==> config.mk <==
export PLATFORM = ihp-sg13g2
export DESIGN_NAME = adder_err_eval_seq
export DESIGN_NICKNAME = d
export VERILOG_FILES = /design/src/rtl/adder_eval_pkg.sv /design/src/rtl/adder_err_diff.sv /design/src/rtl/adder_err_eval_seq.sv
export SDC_FILE = /design/constraint.sdc
export NUM_CORES = 1
export LEC_CHECK = 0
export BUFFER_PORTS_ARGS = -buffer_cell sg13g2_buf_2
export CAP_MARGIN = 20
export CORE_MARGIN = 25
export CORE_UTILIZATION = 55
export CTS_BUF_LIST = sg13g2_buf_4
export DETAILED_ROUTE_END_ITERATION = 8
export PLACE_DENSITY = 0.81
export SYNTH_ARGS = -nofsm -noshare
export SYNTH_HDL_FRONTEND = slang
export SYNTH_SLANG_ARGS = --single-unit
==> constraint.sdc <==
create_clock -name clk -period 4.15 [get_ports clk]
set_clock_uncertainty 0.05 [all_clocks]
set_input_delay 0.83 -clock clk [delete_from_list [all_inputs] [get_ports clk]]
set_output_delay 0.83 -clock clk [all_outputs]
set_load 0.1 [all_outputs]
==> src/rtl/adder_eval_pkg.sv <==
// Shared types and width helpers for the adder error evaluator.
// Imported by the sequencer top.
package adder_eval_pkg;

    typedef enum logic [1:0] {
        IDLE  = 2'd0,
        RUN   = 2'd1,
        DRAIN = 2'd2,
        DONE  = 2'd3
    } state_e;

    function automatic int sum_w(input int w);
        return w + 1;
    endfunction

    function automatic int cnt_w(input int w);
        return 2 * w + 1;
    endfunction

    function automatic int acc_w(input int w);
        return 3 * w + 1;
    endfunction

endpackage

==> src/rtl/adder_err_diff.sv <==
// Magnitude of the difference between the exact and approximate sums,
// plus a mismatch flag.
module adder_err_diff #(
    parameter int SUM_W = 9
) (
    input  logic [SUM_W-1:0] exact_sum,
    input  logic [SUM_W-1:0] approx_sum,
    output logic [SUM_W-1:0] abs_diff,
    output logic             mismatch
);

    always_comb begin
        if (exact_sum >= approx_sum) begin
            abs_diff = exact_sum - approx_sum;
        end else begin
            abs_diff = approx_sum - exact_sum;
        end
        mismatch = (exact_sum != approx_sum);
    end

endmodule

==> src/rtl/adder_err_eval_seq.sv <==
// Sweeps every operand pair through an exact and an approximate adder
// and accumulates error metrics over a two-stage pipeline.
module adder_err_eval_seq
    import adder_eval_pkg::*;
#(
    parameter int WIDTH = 8,
    parameter int SUM_W = sum_w(WIDTH),
    parameter int CNT_W = cnt_w(WIDTH),
    parameter int ACC_W = acc_w(WIDTH)
) (
    input  logic             clk,
    input  logic             rst_n,
    input  logic             start,
    input  logic             abort,
    output logic [WIDTH-1:0] op_a,
    output logic [WIDTH-1:0] op_b,
    input  logic [SUM_W-1:0] exact_sum,
    input  logic [SUM_W-1:0] approx_sum,
    output logic             busy,
    output logic             done,
    output logic [CNT_W-1:0] err_count,
    output logic [SUM_W-1:0] max_abs_err,
    output logic [ACC_W-1:0] sum_abs_err,
    output logic [WIDTH-1:0] worst_a,
    output logic [WIDTH-1:0] worst_b
);

    localparam int VW = 2 * WIDTH;

    state_e           state_q, state_d;
    logic [VW-1:0]    cnt_q, cnt_d;
    logic [VW-1:0]    op_vec;

    logic             s1_valid_q, s1_valid_d;
    logic             s1_mis_q, s1_mis_d;
    logic [SUM_W-1:0] s1_diff_q, s1_diff_d;
    logic [WIDTH-1:0] s1_a_q, s1_a_d;
    logic [WIDTH-1:0] s1_b_q, s1_b_d;

    logic [CNT_W-1:0] err_q, err_d;
    logic [SUM_W-1:0] max_q, max_d;
    logic [ACC_W-1:0] acc_q, acc_d;
    logic [WIDTH-1:0] wa_q, wa_d;
    logic [WIDTH-1:0] wb_q, wb_d;

    logic [SUM_W-1:0] diff;
    logic             mis;

    assign op_vec = (state_q == RUN) ? cnt_q : '0;
    assign op_a   = op_vec[VW-1:WIDTH];
    assign op_b   = op_vec[WIDTH-1:0];

    assign busy        = (state_q == RUN) || (state_q == DRAIN);
    assign done        = (state_q == DONE);
    assign err_count   = err_q;
    assign max_abs_err = max_q;
    assign sum_abs_err = acc_q;
    assign worst_a     = wa_q;
    assign worst_b     = wb_q;

    adder_err_diff #(
        .SUM_W (SUM_W)
    ) u_diff (
        .exact_sum  (exact_sum),
        .approx_sum (approx_sum),
        .abs_diff   (diff),
        .mismatch   (mis)
    );

    always_comb begin
        state_d    = state_q;
        cnt_d      = cnt_q;
        s1_valid_d = (state_q == RUN) && !abort;
        s1_mis_d   = mis;
        s1_diff_d  = diff;
        s1_a_d     = op_a;
        s1_b_d     = op_b;
        err_d      = err_q;
        max_d      = max_q;
        acc_d      = acc_q;
        wa_d       = wa_q;
        wb_d       = wb_q;

        if (s1_valid_q) begin
            err_d = err_q + CNT_W'(s1_mis_q);
            acc_d = acc_q + ACC_W'(s1_diff_q);
            // strict compare keeps the earliest vector on ties
            if (s1_diff_q > max_q) begin
                max_d = s1_diff_q;
                wa_d  = s1_a_q;
                wb_d  = s1_b_q;
            end
        end

        if (abort) begin
            state_d = IDLE;
            cnt_d   = '0;
        end else begin
            unique case (state_q)
                IDLE, DONE: begin
                    if (start) begin
                        state_d    = RUN;
                        cnt_d      = '0;
                        s1_valid_d = 1'b0;
                        err_d      = '0;
                        max_d      = '0;
                        acc_d      = '0;
                        wa_d       = '0;
                        wb_d       = '0;
                    end
                end
                RUN: begin
                    cnt_d = cnt_q + VW'(1);
                    if (cnt_q == '1) begin
                        state_d = DRAIN;
                    end
                end
                DRAIN: begin
                    state_d = DONE;
                end
                default: begin
                    state_d = IDLE;
                end
            endcase
        end
    end

    always_ff @(posedge clk or negedge rst_n) begin
        if (!rst_n) begin
            state_q    <= IDLE;
            cnt_q      <= '0;
            s1_valid_q <= 1'b0;
            s1_mis_q   <= 1'b0;
            s1_diff_q  <= '0;
            s1_a_q     <= '0;
            s1_b_q     <= '0;
            err_q      <= '0;
            max_q      <= '0;
            acc_q      <= '0;
            wa_q       <= '0;
            wb_q       <= '0;
        end else begin
            state_q    <= state_d;
            cnt_q      <= cnt_d;
            s1_valid_q <= s1_valid_d;
            s1_mis_q   <= s1_mis_d;
            s1_diff_q  <= s1_diff_d;
            s1_a_q     <= s1_a_d;
            s1_b_q     <= s1_b_d;
            err_q      <= err_d;
            max_q      <= max_d;
            acc_q      <= acc_d;
            wa_q       <= wa_d;
            wb_q       <= wb_d;
        end
    end

endmodule

==> flow_summary.yaml <==
run_status:
  status: "finished with violations"
  violations: "fanout limit"
worst_hold_path:
  worstHoldStart: "cnt_q[15]"
  hold_path_end: "cnt_q[15]"
  hp-class: "reg2reg"
  hold_depth: 1
drt:
  finalWirelength_mm: 22.1
  ant_nets: 0
  num_vias: 5584
  drt-metal2-wl_mm: 11.7
  drt_iter0_drc: 366
  wire_per_inst_um: 25.5
  dr.pass1.iters: 5
  dr_wl_metal3_mm: 9.62
  wl_metal4_um: 830
  vias_per_cell: 6.45
  drc: 0
clock_network:
  clk_path_buf_depth: 2
  cts-root-buf: "buf_4"
  insertion_delay_ns: 0.29
  clkSlewWorstSetupHoldPaths_ns: 0.05
  cts_setup_buffers: 0
  cts_resized: 0
  clock-sinks: 112
  cts_tree: "done"
  ctsHoldBuffers: 0
  cts_buffers: 17
  cts-htree-levels: 4
power_and_ir_drop:
  p_total_mw: 2.76
  peakVddDrop_mv: 2.48
  powerDensity_nw_per_um2: 218
  p_leak_nw: 533
yosys:
  avgSynthCellArea_um2: 15.6
  synth_cell_types: 33
  ys_seq_area_share_pct: 47.4
  ys_ff_latch: 112
  yosysWarnings: 1
  syn-num-nets: 763
  netlist_area_um2: 11600
  ys.flop_type: "dfrbpq_1"
  synthCells: 741
cells_and_area:
  final_cells: 866
  syn_to_final_growth_pct: 9.69
  layout_common_cells: "112 x dfrbpq_1, 106 x buf_2, 74 x nor2_1, 65 x o21ai_1, 57 x a21oi_1"
  final_common_cell: "dfrbpq_1"
  nNetsFinal: 890
  drive_above_1_share_pct: 15.1
  antenna_cells: 0
  postLayoutCellArea_um2: 12700
worst_setup_path:
  ff2ff_setup_slack_ns: 1.99
  critPathMaxStageDelay_ns: 0.27
  cp_top_family: "buffers and inverters"
  arrival_ns: 1.37
  path_max_fanout: 7
  worstPathCellList: "nor2b_1, buf_1, and2_1, buf_2"
  crit_path_start_kind: "register"
  r2r-end: "worst_b[5]"
  reg2regPathDepth: 10
  critPathRequiredTime_ns: 3.27
  path_buf_inv: 2
  crit_type: "reg2out"
  slowest_stage: "dfrbpq_1"
  rr_startpoint: "s1_diff_q[0]"
  end_kind: "output pin"
sta:
  post-route-period-util_pct: 54.2
  drv_fanout: 1
  final-setup-viol-count: 0
  final.setup.tns_ns: 0
  tightestPinTransition_ns: 0.495
  whs_ns: 0.264
  finalHoldViolCount: 0
  rsz0062_at_grt: "false"
  min_period_ns: 2.25
  fmax_mhz: 445
  slew_headroom_pct: 80.3
  slew_violations: 0
global_routing:
  grt_util_metal3_pct: 11.8
  grt_max_degree: 17
  grt_first_pass_wirelength_mm: 35.4
  antenna_found_initial: 0
  metal2_usage_pct: 19.6
  metal4_usage_pct: 0.103
  gr-total-overflow: 0
  grt_busiest_layer: "Metal2"
  grt_pass1_vias: 5416
  grt.total_usage_pct: 7.65
floorplanning:
  design.core.area_um2: 20200
  num_rows: 37
  tap_cells: 0
  chipHeight_um: 195
  io_pins: 107
  start_util_pct: 57.3
  die_area_um2: 38100
  die-width_um: 195
job:
  maxCapViolCount: 0
placed_design:
  io_buffers: 106
  place_inst: 849
  place_area_um2: 12400
  gp_congestion: 0.531
  hpwl_mm: 18.0
## worst max-delay path by stage
stage                        startpoint      endpoint  slack (ns)  cells past startpoint
after floorplan           approx_sum[1]  s1_diff_q[5]        1.99                      9
after global placement            start    worst_b[3]        1.76                      9
after detailed placement          start    worst_b[5]        1.69                      9
after CTS                    state_q[0]       op_a[7]        1.88                      4
after global routing         state_q[0]       op_a[7]        1.75                      4
final                        state_q[0]       op_a[7]        1.90                      4
## cell type report
| class | count | area [um2] |
|---|---|---|
| sequential | 112 | 5490 |
| fill | 1045 | 7510 |
| clock buffer | 17 | 247 |
| timing repair buffer | 157 | 1330 |
| inverter | 46 | 250 |
| multi-input combinational | 534 | 5380 |
## cells by family (layout without fill, tap and decap cells)
| group | Yosys count | after routing | share of synthesized area (%) |
|---|---|---|---|
| XOR/XNOR | 48 | 48 | 6.02 |
| buffers and inverters | 95 | 220 | 6.11 |
| flip-flops | 112 | 112 | 47.4 |
| AO/OA/AOI/OAI | 181 | 181 | 16.2 |
| multiplexers | 13 | 13 | 2.04 |
| AND/OR/NAND/NOR | 292 | 292 | 22.2 |
## sequential cells by signal (all words and copies together) (netlist names)
register	flops
sum_abs_err	25
err_count	17
cnt_q	16
max_abs_err	9
s1_diff_q	9
s1_a_q	8
s1_b_q	8
worst_a	8
worst_b	8
state_q	2
s1_mis_q	1
s1_valid_q	1
## synthesized netlist by cell type, types with 4 or more instances
cell type  instances  area [um2]
buf_8              4        94.3
a22oi_1            4        43.4
xnor2_1           28         406
nand2b_1          17         154
a21oi_1           57         517
and2_1            31         281
nor2_1            74         537
xor2_1            20         290
nand3_1           25         227
nand2_1           54         392
buf_2              8        72.6
nand4_1           14         152
nor3_1            12         109
a21o_1            40         508
dfrbpq_1         112        5490
mux2_1            13         236
o21ai_1           65         590
nor4_1             5        54.4
inv_1             46         250
a221oi_1          15         218
buf_1             34         247
and4_1             7         102
nor2b_1           33         299
## metal layers
layer   vias up  share of wire [%]
Metal5        -                  0
Metal2     2554                 53
Metal1     2853                  -
Metal3      177                 44
Metal4        0                3.8
## through the flow
step	setup WS (ns)	util, %
final	1.90	62.8
after global routing	1.75	62.8
after CTS	1.88	62.8
after detailed placement	1.69	61.6
after global placement	1.76	61.6
after floorplan	1.99	-
## report_power, final
group          switching, mW  total [mW]  internal [mW]
Sequential            0.0840        1.67           1.59
Combinational          0.522       0.733          0.211
Clock                  0.209       0.360          0.150
Total                  0.816        2.76           1.95
## worst register-to-register path, stage delays in order (launching register included)
cell	delay [ns]
dfrbpq_1	0.24
nor2b_1	0.12
a221oi_1	0.15
nand4_1	0.22
a221oi_1	0.20
o21ai_1	0.12
o21ai_1	0.33
buf_1	0.22
buf_1	0.18
a21oi_1	0.09
a21o_1	0.12
(Power assumes the default switching activity.)
